[config.mk]
export PLATFORM = ihp-sg13g2
export DESIGN_NAME = reg_scoreboard
export DESIGN_NICKNAME = d
export VERILOG_FILES = /design/src/rtl/pipe_pkg.sv /design/src/rtl/onehot_dec.sv /design/src/rtl/reg_scoreboard.sv
export SDC_FILE = /design/constraint.sdc
export NUM_CORES = 1
export LEC_CHECK = 0
export BUFFER_PORTS_ARGS = -buffer_cell sg13g2_buf_2
export CORE_MARGIN = 30
export CORE_UTILIZATION = 54
export DETAILED_ROUTE_END_ITERATION = 16
export GPL_TIMING_DRIVEN = 0
export PLACE_DENSITY = 0.78
export SYNTH_ARGS = -nofsm -noshare
export SYNTH_HDL_FRONTEND = slang
export SYNTH_SLANG_ARGS = --single-unit
[constraint.sdc]
create_clock -name clk -period 2.3 [get_ports clk]
set_input_delay 0.46 -clock clk [delete_from_list [all_inputs] [get_ports clk]]
set_output_delay 0.46 -clock clk [all_outputs]
set_load 0.01 [all_outputs]
[src/rtl/pipe_pkg.sv]
// Shared definitions for the decode-stage register scoreboard.
package pipe_pkg;

    localparam int REG_COUNT    = 32;
    localparam int MAX_INFLIGHT = 4;

    typedef enum logic {
        RUN   = 1'b0,
        DRAIN = 1'b1
    } sched_state_t;

endpackage

[src/rtl/onehot_dec.sv]
// Index-to-one-hot decoder with enable; all-zero output when disabled.
module onehot_dec #(
    parameter int IDX_W = 5,
    parameter int OUT_W = 32
) (
    input  logic             en,
    input  logic [IDX_W-1:0] idx,
    output logic [OUT_W-1:0] onehot
);

    always_comb begin
        onehot = '0;
        for (int i = 0; i < OUT_W; i++) begin
            onehot[i] = en && (idx == IDX_W'(i));
        end
    end

endmodule

[src/rtl/reg_scoreboard.sv]
// Register scoreboard: tracks pending writes, gates issue on RAW/WAW hazards,
// in-flight capacity and fences.
module reg_scoreboard
    import pipe_pkg::sched_state_t;
    import pipe_pkg::RUN;
    import pipe_pkg::DRAIN;
#(
    parameter int REG_COUNT    = pipe_pkg::REG_COUNT,
    parameter int REG_BITS     = $clog2(REG_COUNT),
    parameter int MAX_INFLIGHT = pipe_pkg::MAX_INFLIGHT
) (
    input  logic                 clk,
    input  logic                 rstn,
    input  logic                 dec_valid,
    input  logic [REG_BITS-1:0]  rs1,
    input  logic [REG_BITS-1:0]  rs2,
    input  logic                 rs1_used,
    input  logic                 rs2_used,
    input  logic [REG_BITS-1:0]  rd,
    input  logic                 rd_wr,
    input  logic                 fence,
    input  logic                 ex_ready,
    input  logic                 flush,
    input  logic                 wb_en,
    input  logic [REG_BITS-1:0]  wb_reg,
    output logic                 issue,
    output logic                 stall,
    output logic [REG_COUNT-1:0] busy_vec,
    output logic [3:0]           inflight_cnt,
    output logic                 draining
);

    sched_state_t         state;
    logic                 hazard;
    logic                 writer;
    logic                 full;
    logic                 cnt_zero;
    logic [REG_COUNT-1:0] set_mask;
    logic [REG_COUNT-1:0] wb_mask;
    logic [REG_COUNT-1:0] clr_mask;
    logic                 inc;
    logic                 dec;

    // Hazards look only at the registered busy bits; a writeback landing this
    // cycle does not release a dependent instruction until the next cycle.
    assign hazard = (rs1_used && (rs1 != '0) && busy_vec[rs1]) ||
                    (rs2_used && (rs2 != '0) && busy_vec[rs2]) ||
                    (rd_wr    && (rd  != '0) && busy_vec[rd]);

    assign writer   = rd_wr && (rd != '0);
    assign full     = (inflight_cnt == 4'(MAX_INFLIGHT));
    assign cnt_zero = (inflight_cnt == 4'd0);

    assign issue = dec_valid && ex_ready && !flush && !hazard &&
                   !(writer && full) && !(fence && !cnt_zero) &&
                   (state == RUN);
    assign stall    = dec_valid && !issue && !flush;
    assign draining = (state == DRAIN);

    onehot_dec #(.IDX_W(REG_BITS), .OUT_W(REG_COUNT)) u_set_dec (
        .en     (issue && writer),
        .idx    (rd),
        .onehot (set_mask)
    );

    onehot_dec #(.IDX_W(REG_BITS), .OUT_W(REG_COUNT)) u_clr_dec (
        .en     (wb_en && (wb_reg != '0)),
        .idx    (wb_reg),
        .onehot (wb_mask)
    );

    // Writebacks to registers that are not pending are dropped entirely.
    assign clr_mask = wb_mask & busy_vec;
    assign inc      = |set_mask;
    assign dec      = (|clr_mask) && !cnt_zero;

    always_ff @(posedge clk or negedge rstn) begin
        if (!rstn) begin
            busy_vec     <= '0;
            inflight_cnt <= 4'd0;
            state        <= RUN;
        end else begin
            // Set is applied after clear so a same-register collision keeps the bit.
            busy_vec     <= ((busy_vec & ~clr_mask) | set_mask) & ~REG_COUNT'(1);
            inflight_cnt <= inflight_cnt + 4'(inc) - 4'(dec);
            case (state)
                RUN: begin
                    if (dec_valid && fence && !flush && !cnt_zero) begin
                        state <= DRAIN;
                    end
                end
                DRAIN: begin
                    if (flush || cnt_zero) begin
                        state <= RUN;
                    end
                end
                default: state <= RUN;
            endcase
        end
    end

endmodule

# Word level (Yosys, flattened, before mapping)
# Cells that the tools add are included.
[classes] order_cmp=3 bitwise_logic=5 n_addsub=2 reduce_logical=104 muxes=9 eq_ne=63
[op_table] operator="5-bit equality test (second input constant)" count=32
[op_table] operator="1-bit logical AND" count=86
[op_table] operator="5-bit by 4-bit equality test with 1-bit output (second input constant)" count=16
[op_table] operator="32-bit bitwise AND" count=2
[op_table] operator="32-bit OR reduction" count=2
[op_table] operator="5-bit by 3-bit equality test with 1-bit output (second input constant)" count=8
[op_table] operator="32-bit inverter" count=1
[op_table] operator="32-bit bitwise OR" count=1
[op_table] operator="5-bit by 2-bit equality test with 1-bit output (second input constant)" count=4
[op_table] operator="5-bit nonzero test" count=4
[op_table] operator="5-bit by 6-bit less-than comparator with 1-bit output (second input constant)" count=3
[op_table] operator="1-bit binary-select mux with 5-bit select" count=3
[op_table] operator="5-bit by 1-bit equality test with 1-bit output (second input constant)" count=2
[op_table] operator="5-bit zero test" count=2
[op_table] operator="1-bit zero test" count=6
[op_table] operator="1-bit 2-to-1 mux" count=5
[op_table] operator="4-bit by 1-bit adder with 4-bit output" count=1
[op_table] operator="4-bit by 3-bit equality test with 1-bit output (second input constant)" count=1
[op_table] operator="4-bit zero test" count=1
[op_table] operator="4-bit by 1-bit subtractor with 4-bit output" count=1
[op_table] operator="1-bit logical OR" count=3
[op_table] operator="1-bit case mux with 2 select lines" count=1
[op_table] operator="1-bit inverter" count=1
[word_totals] register_bits=36 elab_cells=189 inputBits=30

# Logic depth before layout (Yosys ltp)
# Gate-level depths: netlist of run 1.
[depth] word_depth=15 depth_mapped=10 depth_no_buf=8

# Modules after synthesis
# A second synthesis of run 1 with hierarchy kept.
[unflattened] cells_unflattened=369 hier_area_um2=5800.0
[modules_own_cells] module="reg_scoreboard" area_each_um2=4722.3 n_inst=1 seq_area_each_um2=1763.6 cells_each=275
[modules_own_cells] module="onehot_dec" area_each_um2=538.9 n_inst=2 seq_area_each_um2=0.0 cells_each=47

# Least setup slack after synthesis of run 1
# No wires, ideal clock.
[synth_path] kind="input to output" startpoint="input rd[1]" endpoint="output stall" cell_stages=8 setup_slack_ns=0.378 t_arrival_ns=1.462 t_required_ns=1.840 cell_sequence="buf_4 mux4_1 nand2_1 and4_2 a221oi_1 nor2b_1 nor4_1 nor2b_1"
[synth_between] elab_chain_cells=12
[synth_rtl] item="start, declared" line="reg_scoreboard.sv:19" text="input logic [REG_BITS-1:0] rd,"
[synth_rtl] item="1-bit binary-select mux with 5-bit select / 5-bit nonzero test (equally long branches)" line="reg_scoreboard.sv:48, reg_scoreboard.sv:50"
[synth_rtl] item="1-bit 2-to-1 mux (not written as such) / 1-bit logical AND (equally long branches)" line="reg_scoreboard.sv:48, reg_scoreboard.sv:50"
[synth_rtl] item="1-bit logical AND" line="reg_scoreboard.sv:48" text="(rd_wr && (rd != '0) && busy_vec[rd]);"
[synth_rtl] item="1-bit logical OR" line="reg_scoreboard.sv:47" text="(rs2_used && (rs2 != '0) && busy_vec[rs2]) ||"
[synth_rtl] item="1-bit zero test" line="reg_scoreboard.sv:54" text="assign issue = dec_valid && ex_ready && !flush && !hazard &&"
[synth_rtl] item="1-bit logical AND" line="reg_scoreboard.sv:54"
[synth_rtl] item="1-bit logical AND *" line="reg_scoreboard.sv:54"
[synth_rtl] item="1-bit logical AND * (2 in series)" line="reg_scoreboard.sv:55" text="!(writer && full) && !(fence && !cnt_zero) &&"
[synth_rtl] item="net issue" line="reg_scoreboard.sv:26" text="output logic issue,"
[synth_rtl] item="1-bit zero test *" line="reg_scoreboard.sv:57" text="assign stall = dec_valid && !issue && !flush;"
[synth_rtl] item="1-bit logical AND * (2 in series)" line="reg_scoreboard.sv:57"
[synth_rtl] item="end, declared" line="reg_scoreboard.sv:27" text="output logic stall,"
# The timed path passes the listed nets; every way through them passes the cells marked *. The select of a mux whose other input is x is not followed.

# Worst setup path after layout of run 1
[layout_path] startpoint="input rd[0]" endpoint="output stall"
[layout_between] elab_chain_cells=12
[layout_rtl] item="1-bit binary-select mux with 5-bit select / 5-bit nonzero test (equally long branches)" line="reg_scoreboard.sv:48, reg_scoreboard.sv:50"
[layout_rtl] item="1-bit 2-to-1 mux (not written as such) / 1-bit logical AND (equally long branches)" line="reg_scoreboard.sv:48, reg_scoreboard.sv:50"
[layout_rtl] item="1-bit logical AND" line="reg_scoreboard.sv:48"
[layout_rtl] item="1-bit logical OR" line="reg_scoreboard.sv:47"
[layout_rtl] item="1-bit zero test" line="reg_scoreboard.sv:54"
[layout_rtl] item="1-bit logical AND" line="reg_scoreboard.sv:54"
[layout_rtl] item="1-bit logical AND *" line="reg_scoreboard.sv:54"
[layout_rtl] item="1-bit logical AND * (2 in series)" line="reg_scoreboard.sv:55"
[layout_rtl] item="1-bit zero test *" line="reg_scoreboard.sv:57"
[layout_rtl] item="1-bit logical AND * (2 in series)" line="reg_scoreboard.sv:57"
# Mark *: on every way between the ends. The rest lies on a longest branch, timed or not. The select of a mux whose other input is x is not followed.

==> impl_metrics.yaml, run 1 <==
drt:
  first_iter_violations: 285
  wl_metal3_mm: 6.69
  first_pass_iters: 4
  wl_per_cell_um: 35.7
  wl_metal2_mm: 7.50
  wl_mm: 15.1
  vias_per_cell: 7.12
  drcViolationCount: 0
  vias: 3011
  antenna_left: 0
  wl_metal4_um: 858
final_layout:
  num_antenna_cells: 0
  layout_common_cells: "o21ai_1, buf_2, dfrbpq_1, buf_1"
  layout-drive-gt1-share: 0.246
  nNetsFinal: 451
  final_cells: 423
  fillerInstances: 528
  syn_to_final_growth_pct: 14.6
  final_common_cell: "o21ai_1"
logic_synthesis:
  synthFlopType: "dfrbpq_1"
  yosysWarnings: 1
  ys_seq_area_frac: 0.319
  synthDistinctLibCells: 37
  synth-seq-cells: 36
  synthCells: 338
  synth.avg_cell_area_um2: 16.4
  yosysTopAreaCell: "dfrbpq_1"
  synthTopCellsByArea: "dfrbpq_1, mux4_1, o21ai_1"
  synth_top_area_share: 0.319
  synth_nets: 368
  synth_area_um2: 5530
floorplanning:
  tapCellCount: 0
  start_util: 0.558
  num_rows: 26
  die_x_um: 161
  die-area_um2: 26000
  coreArea_um2: 9910
  fp.dieH_um: 161
  io_pins: 69
pwr:
  vdd_drop_max_mv: 3.44
  power.total_mw: 1.65
  leakagePower_nw: 258
  power_density_nw_per_um2: 260
clocking:
  clk_latency_ns: 0.23
  post_cts.repair.setup_buffers: 0
  numClockSinks: 36
  cts-root-buf: "buf_4"
  h-tree-depth: 3
  cts_buffers: 9
  clk_pin_slew_worst_paths_ns: 0.04
  cts_tree: "done"
  ctsHoldBuffers: 0
  cts_max_path_buffers: 2
sta:
  fin_skew_ns: 0.00672
  drv_fanout: 0
  slew_violations: 0
  finalSetupViolations: 0
  max_slew_margin: 0.858
  fmax_mhz: 452
  finalSetupTns_ns: 0
  fin_crit_ns: 2.21
  hold_viol_final: 0
  worst_slew_pin_slew_ns: 0.356
  fin_crit_sh: 0.963
global_route:
  grt_first_pass_wirelength_mm: 22.3
  antenna_found_initial: 0
  grtUsageTotal: 0.0773
  grt-ovfl-total: 0
  grt_pass1_vias: 3024
  grt_max_degree: 9
run:
  drv_cap: 0
worst_setup_path:
  cp-start-kind: "input pin"
  cp_num_buf_inv: 4
  path_max_fanout: 8
  required_ns: 1.84
  r2r-start: "busy_vec[27]$_DFF_PN0_"
  reg2reg_depth: 10
  critPathMaxStageDelay_ns: 0.25
  r2r-end: "busy_vec[4]$_DFF_PN0_"
  critPathArrivalTime_ns: 1.75
  slowest_stage: "a221oi_1"
  end_kind: "output port"
  crit_family: "simple AND/OR/NAND/NOR gates"
  cp_cell_sequence: "buf_2 -> buf_8 -> buf_4 -> nor2b_2 -> a22oi_1 -> mux2_1 -> a221oi_1 -> nor2b_2 -> nor4_2 -> nor2b_1 -> buf_2"
  r2r_setup_slack_ns: 0.32
  critical_path_class: "in -> out"
placement:
  place_hpwl_mm: 11.9
  dp.cells: 410
  portBuffers: 55
  gp_congestion: 0.531
outcome:
  status: "completed"
hold_path:
  holdPathStages: 2
  hold_path_class: "reg -> reg"
  whs_endpoint: "draining$_DFF_PN0_"
  hold_start: "draining$_DFF_PN0_"
==> worst min-delay path: cells and delay by family, from the launching register on <==
kind,cells,cell delay [ns]
AND/OR/NAND/NOR,1,0.04
flip-flops,1,0.19
AO/OA/AOI/OAI,1,0.06
==> registers in the layout (all words and copies together), names as in the netlist <==
name	cells
draining	1
inflight_cnt	4
busy_vec	31
==> final cells by class <==
type	count	area, um^2	share of cell area
multi-input combinational	254	3210	0.507
sequential	36	1760	0.278
timing repair buffer	72	635	0.100
buffer	30	472	0.0745
clock buffer	9	131	0.0206
inverter	17	92.5	0.0146
clock inverter	4	21.8	0.00344
tie	1	7.26	0.00115
==> cell usage after synthesis (all sizes together) (8+ instances only) <==
cell / instances
mux4: 19
nand2b: 16
nor3: 16
nor2b: 15
dfrbpq: 36
mux2: 22
a21oi: 9
nor2: 12
o21ai: 68
buf: 30
nand2: 18
nand3: 8
inv: 17
and2: 8
==> worst max path at each step <==
stage | start | end | slack (ns) | cells after the start
CTS | rd[0] | stall | 0.02 | 11
floorplan | rd[1] | stall | 0.38 | 8
finish | rd[0] | stall | 0.09 | 11
global route | rd[0] | stall | -0.004 | 11
global placement | rd[0] | stall | 0.18 | 10
detailed placement | rd[0] | busy_vec[16]$_DFF_PN0_ | -0.17 | 13
==> cell families (layout without fill, tap and decap cells) <==
kind of cell / count (synthesis) / after routing / synth area share
buffers and inverters: 47 / 132 / 0.102
multiplexers: 41 / 41 / 0.203
flip-flops: 36 / 36 / 0.319
AO/OA/AOI/OAI: 94 / 94 / 0.166
AND/OR/NAND/NOR: 118 / 118 / 0.206
other: 1 / 1 / 0.00131
XOR/XNOR: 1 / 1 / 0.00262
==> power breakdown <==
part	internal, mW	switching, mW	total [mW]
Sequential	0.907	0.0408	0.948
Combinational	0.214	0.182	0.396
Clock	0.149	0.156	0.304
Total	1.27	0.378	1.65
==> what timing repair did <==
item | in CTS | in global routing
pin swaps | 0 | 1
resized for setup | 2 | 6
setup endpoints to repair | 2 | 2
==> per-stage QoR <==
stage                     area (um^2)   util  hold WS (ns)  worst slack (ns)
final                            6340  0.640         0.318            0.0859
after global routing             6340  0.640         0.328          -0.00441
after floorplan                  5530      -         0.299             0.378
after CTS                        6310  0.637         0.320            0.0212
after global placement           6030  0.609         0.286             0.182
after detailed placement         6150  0.621         0.308            -0.172
==> routing by layer <==
layer / vias up / global-route usage / share of wire
Metal1: 1453 / - / -
Metal2: 1417 / 0.194 / 0.50
Metal3: 138 / 0.120 / 0.44
Metal4: 3 / 0.00433 / 0.057
Metal5: - / 0 / 0.0031
Power figures use the tool's default switching activity.
==> run 2, diff against run 1 <==
--- a/config.mk
+++ b/config.mk
@@ -11,6 +11,7 @@
 export DETAILED_ROUTE_END_ITERATION = 16
 export GPL_TIMING_DRIVEN = 0
 export PLACE_DENSITY = 0.78
+export REMOVE_ABC_BUFFERS = 1
 export SYNTH_ARGS = -nofsm -noshare
 export SYNTH_HDL_FRONTEND = slang
 export SYNTH_SLANG_ARGS = --single-unit
==> run 2 against run 1 <==
Net effect: first-iteration DRC count shrank 19%; critical endpoint unchanged; largest power group unchanged; fmax grew 1.7%; power shrank 2.9%; largest cell class unchanged; highest routed layer unchanged; wire length shrank 1.7%; via count shrank 0.53%; clock skew grew 0.0033 ns; worst setup slack gained 0.037 ns; non-clock buffer count shrank 9; critical path depth shrank 1.
==> impl_metrics.yaml, run 2 (same netlist as run 1, synthesis figures left out) <==
sta:
  fin_hold_ws_ns: 0.318
  slew_violations: 0
  drv_fanout: 0
  fin_skew_ns: 0.0101
  worst_slew_pin_slew_ns: 0.406
  fmax_mhz: 459
  rsz0062_at_grt: "no"
  fin_crit_ns: 2.18
  max_slew_margin: 0.838
  finalSetupViolations: 0
  hold_viol_final: 0
  worst_slack_ns: 0.123
  fin_crit_sh: 0.946
worst_setup_path:
  path_max_fanout: 8
  required_ns: 1.84
  end_kind: "output port"
  reg2reg_depth: 10
  crit_family: "simple AND/OR/NAND/NOR gates"
  path_depth: 10
  cp_num_buf_inv: 3
  critical_path_class: "in -> out"
  cp-start-kind: "input pin"
  critPathMostFrequentCell: "nor2b_1"
  cp_cell_sequence: "buf_2 -> buf_1 -> nor2b_1 -> a221oi_1 -> and4_2 -> a221oi_1 -> nor2b_1 -> nor4_2 -> nor2b_1 -> buf_2"
  slowest_stage: "nor2b_1"
  critPathArrivalTime_ns: 1.72
  critPathMaxStageDelay_ns: 0.22
global_route:
  grt_most_used_layer: "Metal2"
  grtUsageTotal: 0.0754
  grt_max_degree: 9
  grt-ovfl-total: 0
  grt_pass1_vias: 2948
  antenna_found_initial: 0
  globalRoutemetal3Util: 0.121
  use_metal2: 0.182
  grt_first_pass_wirelength_mm: 21.6
  grt_use_metal4: 0.00571
pwr:
  sequentialPowerShare: 0.595
  power_density_nw_per_um2: 264
  p_switching_uw: 373
  intPower_mw: 1.23
  clkPwrFrac: 0.189
  swShare: 0.233
  combinationalPowerShare: 0.215
  vdd_drop_max_mv: 2.57
  leakagePower_nw: 272
final_layout:
  top_register: "busy_vec"
  layout_common_cells: "buf_2, o21ai_1, dfrbpq_1, inv_1, mux2_1"
  seq_area_um2: 1760
  num_antenna_cells: 0
  multi_input_area_um2: 3210
  largest_reg_flops: 31
  fillerInstances: 530
  final_common_cell: "buf_2"
  layout-drive-gt1-share: 0.232
  final_area_um2: 6050
  final_cells: 414
  syn_to_final_growth_pct: 9.42
  nNetsFinal: 442
clocking:
  cts-root-buf: "buf_4"
  cts_tree: "done"
  cts_max_path_buffers: 2
  clk_pin_slew_worst_paths_ns: 0.05
  numClockSinks: 36
  h-tree-depth: 3
  clk_latency_ns: 0.24
  cts_buffers: 9
placement:
  place_area_um2: 5830
  place_hpwl_mm: 11.7
  place_ws_ns: -0.410
  dp.cells: 398
  portBuffers: 67
  gp_congestion: 0.552
drt:
  antenna_left: 0
  wl_metal4_mm: 1.00
  vias: 2995
  first_pass_iters: 4
  drcViolationCount: 0
  first_iter_violations: 232
  vias_per_cell: 7.23
  wl_metal3_mm: 6.69
  wl_metal2_mm: 7.12
  wl_mm: 14.8
  wl_per_cell_um: 35.8
hold_path:
  holdPathStages: 2
  hold_path_class: "reg -> reg"
outcome:
  status: "completed"
floorplanning:
  num_rows: 26
  die-area_um2: 26000
  start_util: 0.558
  fp.dieH_um: 161
  tapCellCount: 0
  die_x_um: 161
  io_pins: 69
  coreArea_um2: 9910
run:
  drv_cap: 0
-- run 2: changes by cell type in the layout (fill, tap and decap cells not counted) --
| cell | before | now |
|---|---|---|
| buf_16 | 2 | 0 |
| nand2b_1 | 15 | 14 |
| nor2b_1 | 13 | 15 |
| nand2b_2 | 1 | 2 |
| nor2b_2 | 2 | 0 |
| buf_8 | 8 | 0 |
| buf_4 | 15 | 12 |
| buf_2 | 64 | 70 |
| buf_1 | 22 | 20 |
-- run 2: layout make-up --
class                      instances  share of cell area
clock buffer                       9              0.0216
timing repair buffer              93               0.136
inverter                          17              0.0153
clock inverter                     4             0.00360
multi-input combinational        254               0.531
sequential                        36               0.291
tie                                1             0.00120
-- run 2: repair_timing --
action / in CTS / in global routing
setup buffers: 3 / 0
gates cloned: 0 / 0
endpoints found under the setup margin: 18 / 9
hold buffers: 0 / 0
gates resized for setup: 1 / 4
pin swaps: 1 / 0
-- run 2: worst paths after layout --
check / start / end / slack [ns]
max: rd[3] / stall / 0.12
min: draining$_DFF_PN0_ / draining$_DFF_PN0_ / 0.32
max reg2reg: inflight_cnt[2]$_DFF_PN0_ / busy_vec[6]$_DFF_PN0_ / 0.34
min reg2reg: draining$_DFF_PN0_ / draining$_DFF_PN0_ / 0.32
max in group asynchronous: rstn / busy_vec[12]$_DFF_PN0_ / 1.11
min in group asynchronous: rstn / draining$_DFF_PN0_ / 0.63
-- run 2: metal layers --
layer,vias up,share of wire
Metal1,1436,-
Metal2,1401,0.48
Metal3,153,0.45
Metal4,5,0.068
Metal5,-,0.0019
-- run 2: power groups by stage --
stage,sequential [mW],clock (mW),combinational (mW)
4_1_cts,0.951,0.306,0.343
3_5_place_dp,0.962,0,0.341
5_1_grt,0.956,0.329,0.370
2_1_floorplan,0.964,0,0.181
3_3_place_gp,0.971,0,0.307
6_report,0.952,0.303,0.345
-- run 2: worst register-to-register path: cells and delay by family, from the launching register on --
| kind | cells | stage delay (ns) |
|---|---|---|
| AND/OR/NAND/NOR | 5 | 0.87 |
| flip-flops | 1 | 0.18 |
| buffers and inverters | 3 | 0.55 |
| AO/OA/AOI/OAI | 2 | 0.23 |
-- run 2: stage by stage --
stage | total power [mW] | util | setup TNS (ns)
after floorplan | 1.14 | - | 0
after global placement | 1.28 | 0.572 | -6.71
after detailed placement | 1.30 | 0.589 | -8.00
after CTS | 1.60 | 0.609 | 0
after global routing | 1.66 | 0.611 | 0
final | 1.60 | 0.611 | 0
